===== src/rtl/ibex_multdiv_iter.sv =====
// Iterative RV32M multiplier/divider that time-shares the ALU adder:
// 32 shift-add or restoring-divide steps, then one cycle of sign fix-up.
module ibex_multdiv_iter (
   input  logic        clk_i,
   input  logic        rst_i,
   input  logic        start_i,
   input  logic [2:0]  md_op_i,
   input  logic [31:0] op_a_i,
   input  logic [31:0] op_b_i,
   input  logic        kill_i,
   output logic        ready_o,
   output logic        valid_o,
   output logic [31:0] result_o,
   output logic        multdiv_sel_o,
   output logic [32:0] multdiv_operand_a_o,
   output logic [32:0] multdiv_operand_b_o,
   input  logic [33:0] alu_adder_ext_i
);

   localparam logic [2:0] OP_MUL    = 3'd0;
   localparam logic [2:0] OP_MULH   = 3'd1;
   localparam logic [2:0] OP_MULHSU = 3'd2;
   localparam logic [2:0] OP_MULHU  = 3'd3;
   localparam logic [2:0] OP_DIV    = 3'd4;
   localparam logic [2:0] OP_DIVU   = 3'd5;
   localparam logic [2:0] OP_REM    = 3'd6;
   localparam logic [2:0] OP_REMU   = 3'd7;

   typedef enum logic [1:0] {
      IDLE   = 2'd0,
      ITER   = 2'd1,
      FINISH = 2'd2
   } state_t;

   state_t      state_reg, state_next;
   logic [31:0] acc_reg, acc_next;      // product high word / partial remainder
   logic [31:0] mpl_reg, mpl_next;      // multiplier (shifts out) / quotient (shifts in)
   logic [31:0] mcand_reg, mcand_next;  // multiplicand / divisor magnitude
   logic [4:0]  cnt_reg, cnt_next;
   logic [2:0]  op_reg, op_next;
   logic        neg_reg, neg_next;
   logic        div_zero_reg, div_zero_next;
   logic [31:0] result_reg, result_next;

   logic        sa, sb;
   logic [31:0] mag_a, mag_b;
   logic [32:0] div_t;
   logic [31:0] adder_sum;
   logic        adder_carry;
   logic [63:0] prod_fix;
   logic [31:0] quot_fix, rem_fix, fin_result;
   logic        unused_ext;

   assign adder_sum   = alu_adder_ext_i[32:1];
   assign adder_carry = alu_adder_ext_i[33];
   assign unused_ext  = alu_adder_ext_i[0];
   assign div_t       = {acc_reg, mpl_reg[31]};

   always_comb begin
      sa = 1'b0;
      sb = 1'b0;
      if (md_op_i == OP_MULH || md_op_i == OP_MULHSU ||
          md_op_i == OP_DIV  || md_op_i == OP_REM) begin
         sa = op_a_i[31];
      end
      if (md_op_i == OP_MULH || md_op_i == OP_DIV || md_op_i == OP_REM) begin
         sb = op_b_i[31];
      end
      mag_a = sa ? (~op_a_i + 32'd1) : op_a_i;
      mag_b = sb ? (~op_b_i + 32'd1) : op_b_i;
   end

   // Divide-by-zero leaves the dividend magnitude in acc, so only the quotient needs forcing.
   always_comb begin
      prod_fix   = neg_reg ? (~{acc_reg, mpl_reg} + 64'd1) : {acc_reg, mpl_reg};
      quot_fix   = div_zero_reg ? 32'hFFFF_FFFF : (neg_reg ? (~mpl_reg + 32'd1) : mpl_reg);
      rem_fix    = neg_reg ? (~acc_reg + 32'd1) : acc_reg;
      fin_result = 32'd0;
      case (op_reg)
         OP_MUL:                        fin_result = prod_fix[31:0];
         OP_MULH, OP_MULHSU, OP_MULHU:  fin_result = prod_fix[63:32];
         OP_DIV, OP_DIVU:               fin_result = quot_fix;
         OP_REM, OP_REMU:               fin_result = rem_fix;
         default:                       fin_result = 32'd0;
      endcase
   end

   always_comb begin
      state_next          = state_reg;
      acc_next            = acc_reg;
      mpl_next            = mpl_reg;
      mcand_next          = mcand_reg;
      cnt_next            = cnt_reg;
      op_next             = op_reg;
      neg_next            = neg_reg;
      div_zero_next       = div_zero_reg;
      result_next         = result_reg;
      ready_o             = 1'b0;
      valid_o             = 1'b0;
      result_o            = result_reg;
      multdiv_sel_o       = 1'b0;
      multdiv_operand_a_o = 33'd0;
      multdiv_operand_b_o = 33'd0;

      case (state_reg)
         IDLE: begin
            ready_o = 1'b1;
            if (start_i) begin
               state_next    = ITER;
               cnt_next      = 5'd31;
               op_next       = md_op_i;
               acc_next      = 32'd0;
               mpl_next      = md_op_i[2] ? mag_a : mag_b;
               mcand_next    = md_op_i[2] ? mag_b : mag_a;
               neg_next      = (md_op_i == OP_REM) ? sa : (sa ^ sb);
               div_zero_next = (op_b_i == 32'd0);
            end
         end
         ITER: begin
            multdiv_sel_o = 1'b1;
            cnt_next      = cnt_reg - 5'd1;
            if (op_reg[2]) begin
               multdiv_operand_a_o = {div_t[31:0], 1'b1};
               multdiv_operand_b_o = {~mcand_reg, 1'b1};
               if (div_t[32] || adder_carry) begin
                  acc_next = adder_sum;
                  mpl_next = {mpl_reg[30:0], 1'b1};
               end else begin
                  acc_next = div_t[31:0];
                  mpl_next = {mpl_reg[30:0], 1'b0};
               end
            end else begin
               multdiv_operand_a_o = {acc_reg, 1'b1};
               multdiv_operand_b_o = {(mpl_reg[0] ? mcand_reg : 32'd0), 1'b0};
               acc_next = {adder_carry, adder_sum[31:1]};
               mpl_next = {adder_sum[0], mpl_reg[31:1]};
            end
            if (cnt_reg == 5'd0) begin
               state_next = FINISH;
            end
            if (kill_i) begin
               state_next = IDLE;
            end
         end
         FINISH: begin
            state_next = IDLE;
            if (!kill_i) begin
               valid_o     = 1'b1;
               result_o    = fin_result;
               result_next = fin_result;
            end
         end
         default: state_next = IDLE;
      endcase
   end

   always_ff @(posedge clk_i) begin
      if (rst_i) begin
         state_reg    <= IDLE;
         acc_reg      <= 32'd0;
         mpl_reg      <= 32'd0;
         mcand_reg    <= 32'd0;
         cnt_reg      <= 5'd0;
         op_reg       <= 3'd0;
         neg_reg      <= 1'b0;
         div_zero_reg <= 1'b0;
         result_reg   <= 32'd0;
      end else begin
         state_reg    <= state_next;
         acc_reg      <= acc_next;
         mpl_reg      <= mpl_next;
         mcand_reg    <= mcand_next;
         cnt_reg      <= cnt_next;
         op_reg       <= op_next;
         neg_reg      <= neg_next;
         div_zero_reg <= div_zero_next;
         result_reg   <= result_next;
      end
   end

endmodule


===== config.mk =====
export PLATFORM = ihp-sg13g2
export DESIGN_NAME = ibex_multdiv_iter
export DESIGN_NICKNAME = d
export VERILOG_FILES = /design/src/rtl/ibex_multdiv_iter.sv
export SDC_FILE = /design/constraint.sdc
export NUM_CORES = 1
export LEC_CHECK = 0
export BUFFER_PORTS_ARGS = -buffer_cell sg13g2_buf_2
export CORE_ASPECT_RATIO = 2
export CORE_MARGIN = 25
export CORE_UTILIZATION = 55
export CTS_CLUSTER_SIZE = 8
export DETAILED_ROUTE_END_ITERATION = 16
export HOLD_SLACK_MARGIN = 0.03
export PLACE_DENSITY = 0.77
export SLEW_MARGIN = 40
export SYNTH_ARGS = -nofsm -noshare
export SYNTH_HDL_FRONTEND = slang
export SYNTH_SLANG_ARGS = --single-unit

===== constraint.sdc =====
create_clock -name clk_i -period 1.45 [get_ports clk_i]
set_input_delay 0.145 -clock clk_i [delete_from_list [all_inputs] [get_ports clk_i]]
set_output_delay 0.145 -clock clk_i [all_outputs]
set_load 0.1 [all_outputs]

# == Word level (Yosys, flattened, before mapping) ==
# Index checks and enable logic that the tools add are counted.
# op_classes
muxes,37
bitwise_logic,7
addsub,6
n_reduce_logical,17
n_eq_ne,15
# op_table
operator,count
2-to-1 mux 32 bit,15
NOT 32 bit,5
2-to-1 mux 33 bit,4
"adder 32 x 1 -> 32 bit, second input constant",4
case mux 32 bit (2 select lines),2
case mux 32 bit (4 select lines),1
"adder 64 x 1 -> 64 bit, second input constant",1
2-to-1 mux 64 bit,1
NOT 64 bit,1
zero test 32 bit,1
"== test 3 bit, second input constant",6
case mux 5 bit (2 select lines),1
"== test 3 x 2 -> 1 bit, second input constant",3
2-to-1 mux 1 bit,8
"== test 3 x 1 -> 1 bit, second input constant",2
logical OR 1 bit,6
2-to-1 mux 2 bit,3
AND reduction 2 bit,3
zero test 5 bit,1
2-to-1 mux 5 bit,1
"subtractor 5 x 1 -> 5 bit, second input constant",1
case mux 2 bit (2 select lines),1
OR reduction 2 bit,2
zero test 3 bit,1
8 further kinds,8
# totals
regBits,140
input_bits,105
output_inout_bits,101
wordCells,91

# == Depth between registers and ports, before layout ==
# Gate-level depths: netlist of run 1.
# logic_depth
word_depth,9
ltp_mapped,11
mapped_depth_nobuf,8

# == Worst setup path before layout of run 1 ==
# No wires, ideal clock.
# synth_timing
path_kind,flip-flop to flip-flop
startpoint,register mpl_reg[0]
endpoint,register result_reg[2]
path_stages_with_launch,12
period_less_slack_ps,2337
slack_ps,-887
setup_ps,124
t_required_ps,1326
t_arrival_ps,2213
cell_sequence,dfrbpq_1 > buf_16 > nor4_2 > nand3_1 > buf_4 > or3_2 > buf_8 > buf_16 > a21oi_1 > a221oi_1 > o21ai_1 > and2_1
# synth_between
elab_chain_len,7
word_cells_on_any_way,10
classes_between,2 x add/sub; 6 x mux; 2 x bitwise
# synth_rtl
element,line,rtl
from (decl),37,"logic [31:0] mpl_reg, mpl_next;"
from (signal assigned),171,mpl_reg <= mpl_next;
NOT 32 bit,76,quot_fix = div_zero_reg ? 32'hFFFF_FFFF : (neg_reg ? (~mpl_reg + 32'd1) : mpl_reg);
adder 32 x 1 -> 32 bit,76,
2-to-1 mux 32 bit (2 in series),76,
case mux 32 bit (4 select lines) (*),79,case (op_reg)
2-to-1 mux 32 bit (*) (2 in series),-,
via result_o[2],13,"output logic [31:0] result_o,"
to (signal assigned),177,result_reg <= result_next;
to (decl),43,"logic [31:0] result_reg, result_next;"
# Mark *: on every way through the listed nets, which the timed path passes. The rest lies on a longest branch.
# A chain may end at the register's enable or synchronous reset.

# == Worst setup path after layout of run 1 ==
# layout_timing
startpoint,register acc_reg[14]
endpoint,output result_o[24]
# layout_between
elab_chain_len,6
word_cells_on_any_way,9
classes_between,2 x add/sub; 5 x mux; 2 x bitwise
# layout_rtl
element,line,rtl
from (decl),36,"logic [31:0] acc_reg, acc_next;"
from (signal assigned),170,acc_reg <= acc_next;
NOT 64 bit or NOT 32 bit (tied branches),"75, 77",
adder 64 x 1 -> 64 bit or adder 32 x 1 -> 32 bit (tied branches),"75, 77",
2-to-1 mux 64 bit or 2-to-1 mux 32 bit (tied branches),"75, 77",
case mux 32 bit (4 select lines) (*),79,
2-to-1 mux 32 bit (*),147,if (!kill_i) begin
2-to-1 mux 32 bit (*),-,
to (decl),13,
# Mark *: on every way between the ends. The rest lies on a longest branch, timed or not.

==> results of run 1 <==
-- report_power, final --
group	internal [mW]	switching (mW)
combinational	1.71	2.55
clock	4.92	1.96
sequential	5.57	0.171
-- routing by layer --
layer   vias up  global-route usage
Metal5        -                   0
Metal4      215              0.0774
Metal3     2688               0.187
Metal2     8980               0.436
Metal1     8045                   -
-- cells in the mapped netlist, drive strengths merged, types with 14 or more instances --
cell type / number / share of area
a21o: 14 / 0.0073
a21oi: 227 / 0.085
a221oi: 57 / 0.034
a22oi: 59 / 0.026
and2: 21 / 0.0079
and3: 15 / 0.0079
buf: 258 / 0.10
dfrbpq: 140 / 0.28
inv: 42 / 0.0097
mux2: 48 / 0.036
nand2: 196 / 0.059
nand2b: 19 / 0.0071
nand3: 52 / 0.019
nand3b: 15 / 0.0079
nand4: 14 / 0.0063
nor2: 261 / 0.078
nor2b: 41 / 0.015
nor3: 57 / 0.023
nor4: 32 / 0.020
o21ai: 153 / 0.057
or2: 16 / 0.0062
or3: 23 / 0.012
or4: 15 / 0.0090
xnor2: 72 / 0.043
xor2: 46 / 0.028
-- critical path, stage by stage, from the launching register on --
cell and delay [ps]:
dfrbpq_1 210, nor4_2 190, buf_2 160, nand4_1 150, buf_2 140, nor3_1 270, a21oi_2 150, xor2_1 120
a221oi_1 280, buf_2 170, nor2_2 60, buf_16 100
-- final timing paths --
check                  from             end  slack [ps]  depth (start not counted)
max reg2reg     acc_reg[12]  result_reg[19]        -890                         17
max             acc_reg[14]    result_o[24]       -1000                         11
min reg2reg  result_reg[19]  result_reg[19]         320                          2
min              md_op_i[0]       op_reg[0]          70                          3
-- layout make-up --
type	instances	area (sq um)	share of cell area
Clock buffer	49	2220	0.0582
Clock inverter	12	65.3	0.00171
Inverter	42	247	0.00646
Multi-Input combinational cell	1461	15600	0.408
Sequential cell	140	6870	0.180
Tie cell	140	1020	0.0266
Timing Repair Buffer	825	12200	0.319
-- repair_timing --
item,CTS,global route
hold buffers,1,0
pin swaps,109,131
endpoints found under the setup margin,145,171
gates resized for setup,188,167
endpoints found under the hold margin,1,0
setup buffers,58,53
-- logic make-up (layout without fill, tap and decap cells) --
kind of cell           after synthesis  count (layout)  synth area share
AO/OA/AOI/OAI                      510             510             0.211
flip-flops                         140             140             0.283
XOR/XNOR                           118             118            0.0707
multiplexers                        48              48            0.0361
other                                1             140          0.000300
AND/OR/NAND/NOR                    785             785             0.284
buffers and inverters              302             928             0.115
-- stage by stage --
| stage | std cells | setup slack (ps) | utilization |
|---|---|---|---|
| detailed placement | 2528 | -425 | 0.757 |
| floorplan | 2043 | -831 | - |
| global placement | 2528 | -403 | 0.757 |
| finish | 2669 | -997 | 0.877 |
| CTS | 2641 | -719 | 0.845 |
| global route | 2669 | -1070 | 0.877 |
==> impl_metrics.yaml, run 1 <==
global_routing:
  grt_pass1_vias: 16800
  grt_use_total: 0.167
  grt_first_pass_wirelength_um: 129000
  grt_overflow: 0
  antenna_found_initial: 0
  grt_max_degree: 17
power_and_ir_drop:
  power_density_nw_per_um2: 442
  p_leak_nw: 844
  finalPower_mw: 16.9
  ir_drop_uv: 11600
finish:
  nets: 2764
  antennaDiodeCount: 0
  layout_commonest_cell: "buf_1"
  syn_to_final_growth_pct: 57.8
  final_cell_mix: "buf_1, nor2_1, buf_2"
  post-route-cell-area_sq_um: 38200
  drive_gt1_frac: 0.267
  fillers: 1211
critical_path:
  path_max_fanout: 3
  cp_data_arrival_time_ps: 2300
  cp_data_required_time_ps: 1310
  crit_type: "flop to output port"
  start_kind: "flop"
  critPathCaptureType: "output port"
yosys:
  synth-main-ff-cell: "dfrbpq_1"
  syn_inst: 1904
  synthesis.area_sq_um: 24200
  ys_types: 42
  ys_ff_latch: 140
  ys_warn_count: 1
  synth-seq-area-share: 0.283
  syn-mean-instance-area_sq_um: 12.7
drt:
  wl_metal4_um: 25800
  drc: 0
  wl_metal3_um: 32300
  wl_um: 102000
  wl_metal2_um: 42800
  dr.first_iter.drc_count: 3337
  vias: 19900
  top_layer_used: "Metal5"
  avgRoutedWirePerCell_um: 38.1
  drtPass1Iterations: 6
  final_antenna_net_count: 0
  via_per_inst: 7.47
timing:
  setup_slack_ps: -997
  finClkSkew_ps: 24.3
  fin_tns_setup_ps: -42830
  min_period_ps: 2450
  drv_fanout: 1
  finalHoldViolations: 0
  maxSlewViolCount: 0
  holdWs_ps: 68.7
  slew_headroom: 0.848
  rsz0062_at_grt: "true"
  finalSetupViolCount: 108
  max_freq_mhz: 409
  tightest_slew_ps: 382
  fin_crit_sh: 1.69
floorplanning:
  ios: 206
  die_y_um: 347
  dieArea_sq_um: 68800
  initial_utilization: 0.555
  fp-row-count: 78
  nWellTaps: 0
  fp.dieW_um: 198
  core_sq_um: 43600
placed_design:
  detailed_place_hpwl_um: 62100
  io_buffers: 204
  gp_congestion: 0.558
  placed_area_sq_um: 33000
cts:
  htree_num_levels: 5
  cts_root_buf: "buf_16"
  cts_buffer_depth: 3
  cts_tree: "done"
  worstSkewPairLatency_ps: 310
  path_clk_slew_ps: 20
  clock-sinks: 140
  cts_buffers: 49
status:
  outcome: "finished, violations left"
  violations: "max-fanout violations, negative setup slack"
hold_path:
  hold_path.class: "input pin to flop"
job:
  maxCapViolations: 0
Power figures use the tool's default switching activity.
==> run 2, diff against run 1 <==
Settings changed: CORE_UTILIZATION 55 to 54, HOLD_SLACK_MARGIN 0.03 to 0.1, PLACE_DENSITY 0.77 to 0.73.
Clock period 1.45 ns to 2.5 ns, I/O delays scaled along.
==> run 2 against run 1 <==
  * The run ends with max-fanout violations unresolved
  * Final cell count decreased by 12%
  * Sequential power decreased by 42%
  * Sequential share of layout area increased by 5.3 points
  * Critical path depth increased by 10
  * Routed wire length decreased by 32%
  * Clock power decreased by 44%
  * Combinational power decreased by 62%
  * Flip-flop and latch count unchanged
  * First-iteration DRC count decreased by 57%
  * Power decreased by 48%
  * Largest power group unchanged
  * Highest routed layer unchanged
==> impl_metrics.yaml, run 2 (same netlist as run 1, synthesis figures left out) <==
drt:
  dr.first_iter.drc_count: 1451
  drc: 0
  wl_um: 68700
  vias: 15400
  final_antenna_net_count: 0
  drtPass1Iterations: 5
  via_per_inst: 6.55
  avgRoutedWirePerCell_um: 29.2
floorplanning:
  nWellTaps: 0
  initial_utilization: 0.550
  die_y_um: 349
  fp-row-count: 78
  fp.dieW_um: 200
  dieArea_sq_um: 69800
  ios: 206
  core_sq_um: 44000
timing:
  finalSetupViolCount: 0
  drv_fanout: 1
  min_period_ps: 2460
  finalHoldViolations: 0
  tightest_slew_ps: 421
  slew_headroom: 0.832
  fin_crit_sh: 0.986
  rsz0062_at_grt: "true"
  finClkSkew_ps: 16.8
  max_freq_mhz: 406
  fin_tns_setup_ps: 0
  maxSlewViolCount: 0
critical_path:
  path_delay_family: "buffers and inverters"
  cp_data_required_time_ps: 2680
  path_max_fanout: 7
  cpPeakStageDelay_ps: 210
  slowest_stage: "dfrbpq_2"
  crit_chain: "nor4_2 > nand3_1 > buf_2 > or3_2 > buf_4 > o21ai_1 > xnor2_1 > a221oi_1 > buf_2 > buf_1 > buf_1 > buf_1 > buf_1 > buf_1 > buf_1 > buf_1 > buf_1 > buf_1 > buf_1 > buf_1 > nor3_1"
  critPathCaptureType: "flop"
  crit_top_cell: "buf_1"
  start_kind: "flop"
  worst-path-buf-inv: 14
  crit_type: "flop to flop"
  cp_data_arrival_time_ps: 2640
global_routing:
  grt_use_total: 0.129
  antenna_found_initial: 0
  grt_pass1_vias: 14100
  grt_overflow: 0
  grt_first_pass_wirelength_um: 101000
  grt_max_degree: 17
cts:
  path_clk_slew_ps: 20
  clock-sinks: 140
  cts_tree: "done"
  cts_root_buf: "buf_16"
  cts_buffers: 49
  cts_buffer_depth: 3
  worstSkewPairLatency_ps: 300
  htree_num_levels: 5
finish:
  layout_commonest_cell: "buf_1"
  syn_to_final_growth_pct: 22.2
  drive_gt1_frac: 0.140
  antennaDiodeCount: 0
  layout.cells.non_filler: 2355
  fillers: 2299
  final_cell_mix: "buf_1, nor2_1, a21oi_1"
  nets: 2450
  post-route-util: 0.672
placed_design:
  io_buffers: 204
  detailed_place_hpwl_um: 56000
  dp.cells: 2232
  gp_congestion: 0.563
status:
  outcome: "finished, violations left"
  violations: "max-fanout violations"
power_and_ir_drop:
  p_leak_nw: 1080
  finalPower_mw: 8.82
  power_density_nw_per_um2: 298
  ir_drop_uv: 6570
job:
  maxCapViolations: 0
hold_path:
  hold_path.class: "input pin to flop"
-- run 2: cell type report --
type                       count  area, sq um  share of cell area
clock buffer                  49         2220              0.0751
clock inverter                12         65.3             0.00221
inverter                      42          236             0.00797
multi-input combinational   1461        14700               0.495
sequential                   140         6870               0.232
tie                          140         1020              0.0344
timing repair buffer         511         4510               0.152
-- run 2: repair_timing --
action                                  in CTS  in global routing
hold endpoints to repair                     1                  0
resized for setup                            7                 42
setup buffers                               17                 46
hold buffers                                 1                  0
pin swaps                                    5                 26
endpoints found under the setup margin      28                 28
-- run 2: per-stage QoR --
stage | hold slack (ps) | worst slack [ps] | instance area [sq um]
6_report | 191 | 36.2 | 29600
2_1_floorplan | 266 | 163 | 25200
3_5_place_dp | 287 | 98.8 | 26600
4_1_cts | 167 | 4.47 | 29000
3_3_place_gp | 280 | 146 | 26600
5_1_grt | 182 | -48.8 | 29600
-- run 2: final timing paths --
path | start | endpoint | slack [ps] | cells past startpoint
worst max register to register | mpl_reg[1] | result_reg[5] | 40 | 21
worst max-delay path | mpl_reg[1] | result_reg[5] | 40 | 21
worst min register to register | result_reg[16] | result_reg[16] | 300 | 2
worst min-delay path | rst_i | op_reg[2] | 190 | 2
-- run 2: layer usage --
| layer | wire [um] | global-route usage | vias up |
|---|---|---|---|
| Metal4 | 9130 | 0.0294 | 14 |
| Metal3 | 25400 | 0.164 | 979 |
| Metal5 | 96 | 0 | - |
| Metal2 | 34000 | 0.343 | 7027 |
| Metal1 | - | - | 7399 |
-- run 2: where the power goes --
| part | switching [mW] | total [mW] | internal (mW) |
|---|---|---|---|
| sequential | 0.116 | 3.35 | 3.23 |
| clock | 1.00 | 3.85 | 2.85 |
| combinational | 1.04 | 1.62 | 0.574 |
| total | 2.16 | 8.82 | 6.65 |
-- run 2: worst register-to-register path, stage delays in order (launching register included) --
cell and delay [ps]:
dfrbpq_2 210, nor4_2 170, nand3_1 180, buf_2 140, or3_2 200, buf_4 120, o21ai_1 110, xnor2_1 110
a221oi_1 150, buf_2 120, buf_1 80, buf_1 80, buf_1 70, buf_1 60, buf_1 70, buf_1 70
buf_1 70, buf_1 70, buf_1 70, buf_1 70, buf_1 70, nor3_1 40
==> run 3, diff against run 2 <==
Settings changed: GPL_TIMING_DRIVEN set to 0, SLEW_MARGIN 40 to 20.
==> run 3 against run 2 <==
  * The flow still finishes with violations (max-fanout violations)
  * Die area stayed put
  * First-iteration DRC count is 29% higher
  * Clock power is 1% higher
  * Routed wire length is 25% higher
  * Non-clock buffer count is 112 higher
  * Clock skew is 2.6 ps lower
  * Maximum frequency is 1.8% higher
  * Count of clock-buffer cells in the layout stayed put
  * Power is 3.7% higher
  * Sequential share of layout area is 1.3 points lower
  * Largest cell class unchanged
==> impl_metrics.yaml, run 3 (same netlist as run 1, synthesis figures left out) <==
critical_path:
  start_kind: "flop"
  ff2ff_path_depth: 11
  path_max_fanout: 8
  worst-path-buf-inv: 6
  cpPeakStageDelay_ps: 230
  slowest_stage: "a221oi_1"
  reg2reg_slack_ps: 540
  crit_chain: "buf_16 > nor4_2 > nand3_1 > buf_4 > buf_16 > buf_2 > nor3_2 > buf_2 > a21oi_2 > xnor2_1 > a221oi_1 > a22oi_1 > buf_4"
  r2r-end: "mcand_reg[4]"
  path_delay_family: "buffers and inverters"
  cp_data_required_time_ps: 2250
  crit_type: "flop to output port"
  critPathCaptureType: "output port"
  cp_data_arrival_time_ps: 2170
  timing.rr.start: "state_reg[1]"
  startpoint: "mpl_reg[1]"
power_and_ir_drop:
  swShare: 0.257
  power_frac_seq: 0.360
  finalPower_mw: 9.15
  p_sw_mw: 2.35
  pwr-share-clk: 0.425
  p_leak_nw: 991
  power_density_nw_per_um2: 292
  power.internal_mw: 6.79
  p_comb_frac: 0.215
  ir_drop_uv: 8120
drt:
  via_per_inst: 6.78
  dr.first_iter.drc_count: 1865
  drc: 0
  vias: 16700
  final_antenna_net_count: 0
  drtPass1Iterations: 5
  avgRoutedWirePerCell_um: 34.7
  wl_um: 85700
timing:
  tightest_slew_ps: 395
  finClkSkew_ps: 14.2
  slew_headroom: 0.842
  finalSetupViolCount: 0
  maxSlewViolCount: 0
  drv_fanout: 1
  finalHoldViolations: 0
  min_period_ps: 2420
  setup_slack_ps: 80.9
  fin_crit_sh: 0.968
  max_freq_mhz: 413
job:
  maxCapViolations: 0
finish:
  final_cell_mix: "buf_1, nor2_1, a21oi_1"
  layout_commonest_cell: "buf_1"
  layout.cells.non_filler: 2467
  antennaDiodeCount: 0
  drive_gt1_frac: 0.171
  syn_to_final_growth_pct: 29.3
  nets: 2562
  post-route-util: 0.711
floorplanning:
  nWellTaps: 0
  initial_utilization: 0.550
  core_sq_um: 44000
  fp.dieW_um: 200
  fp-row-count: 78
  die_y_um: 349
  dieArea_sq_um: 69800
  ios: 206
hold_path:
  min-delay-start: "md_op_i[0]"
  hold_path.class: "input pin to flop"
  min_path_cells: 3
  min_to: "op_reg[0]"
cts:
  cts_buffer_depth: 3
  cts_buffers: 49
  worstSkewPairLatency_ps: 300
  cts_tree: "done"
  path_clk_slew_ps: 20
  htree_num_levels: 5
  cts_root_buf: "buf_16"
  clock-sinks: 140
global_routing:
  grt_pass1_vias: 15500
  grt_use_total: 0.161
  grt_overflow: 0
  grt_first_pass_wirelength_um: 121000
  antenna_found_initial: 0
  grt_max_degree: 17
placed_design:
  gp_congestion: 0.574
  dp.cells: 2384
  dp_slack_ps: -219
  io_buffers: 186
  detailed_place_hpwl_um: 71400
status:
  outcome: "finished, violations left"
  violations: "max-fanout violations"
==> run 3: worst max path at each step <==
| stage | end | slack (ps) | depth (start not counted) |
|---|---|---|---|
| after floorplan | result_reg[2] | 160 | 11 |
| after global placement | result_o[24] | 230 | 11 |
| after detailed placement | result_o[28] | -220 | 14 |
| after CTS | result_o[25] | 1 | 11 |
| after global routing | result_o[24] | -20 | 13 |
| final | result_o[30] | 80 | 13 |
==> run 3: per-layer routing <==
| metal | global-route usage | routed length (um) | up-vias |
|---|---|---|---|
| Metal3 | 0.189 | 29100 | 1372 |
| Metal1 | - | - | 7625 |
| Metal5 | 0 | 212 | - |
| Metal4 | 0.0890 | 19100 | 64 |
| Metal2 | 0.395 | 37300 | 7674 |
==> run 3: final cells by class <==
class	instances	area, sq um
inverters	42	238
repair buffers	375	3720
flip-flops and latches	140	6870
clock inverters	12	65.3
multi-input cells	1461	14700
fillers	2267	12700
clock buffers	49	2220
plain buffers	248	2480
tie cells	140	1020
==> run 3: power by group through the flow <==
stage          combinational [mW]  clock, mW  sequential [mW]
4_1_cts                      1.88       3.89             3.28
5_1_grt                      2.09       4.00             3.31
3_5_place_dp                 1.84          0             3.29
2_1_floorplan                1.23          0             3.28
3_3_place_gp                 1.71          0             3.29
6_report                     1.96       3.89             3.30
==> run 3: per-stage QoR <==
step	instance area, sq um	hold WS, ps	TNS (ps)
floorplan	25200	266	0
CTS	30800	159	0
global placement	26900	279	0
finish	31300	188	0
global route	31300	178	-58.2
detailed placement	28000	293	-657
==> run 3: timing repair <==
action,CTS,global route
pin swaps,21,35
setup endpoints to repair,56,55
resized for setup,71,85
setup buffers,24,8
hold buffers,1,0
endpoints found under the hold margin,1,0
cloned,0,0
==> run 3: tightest hold or removal path, stage by stage <==
cell,delay (ps)
buf_1,90
nand2_1,50
a21oi_1,50
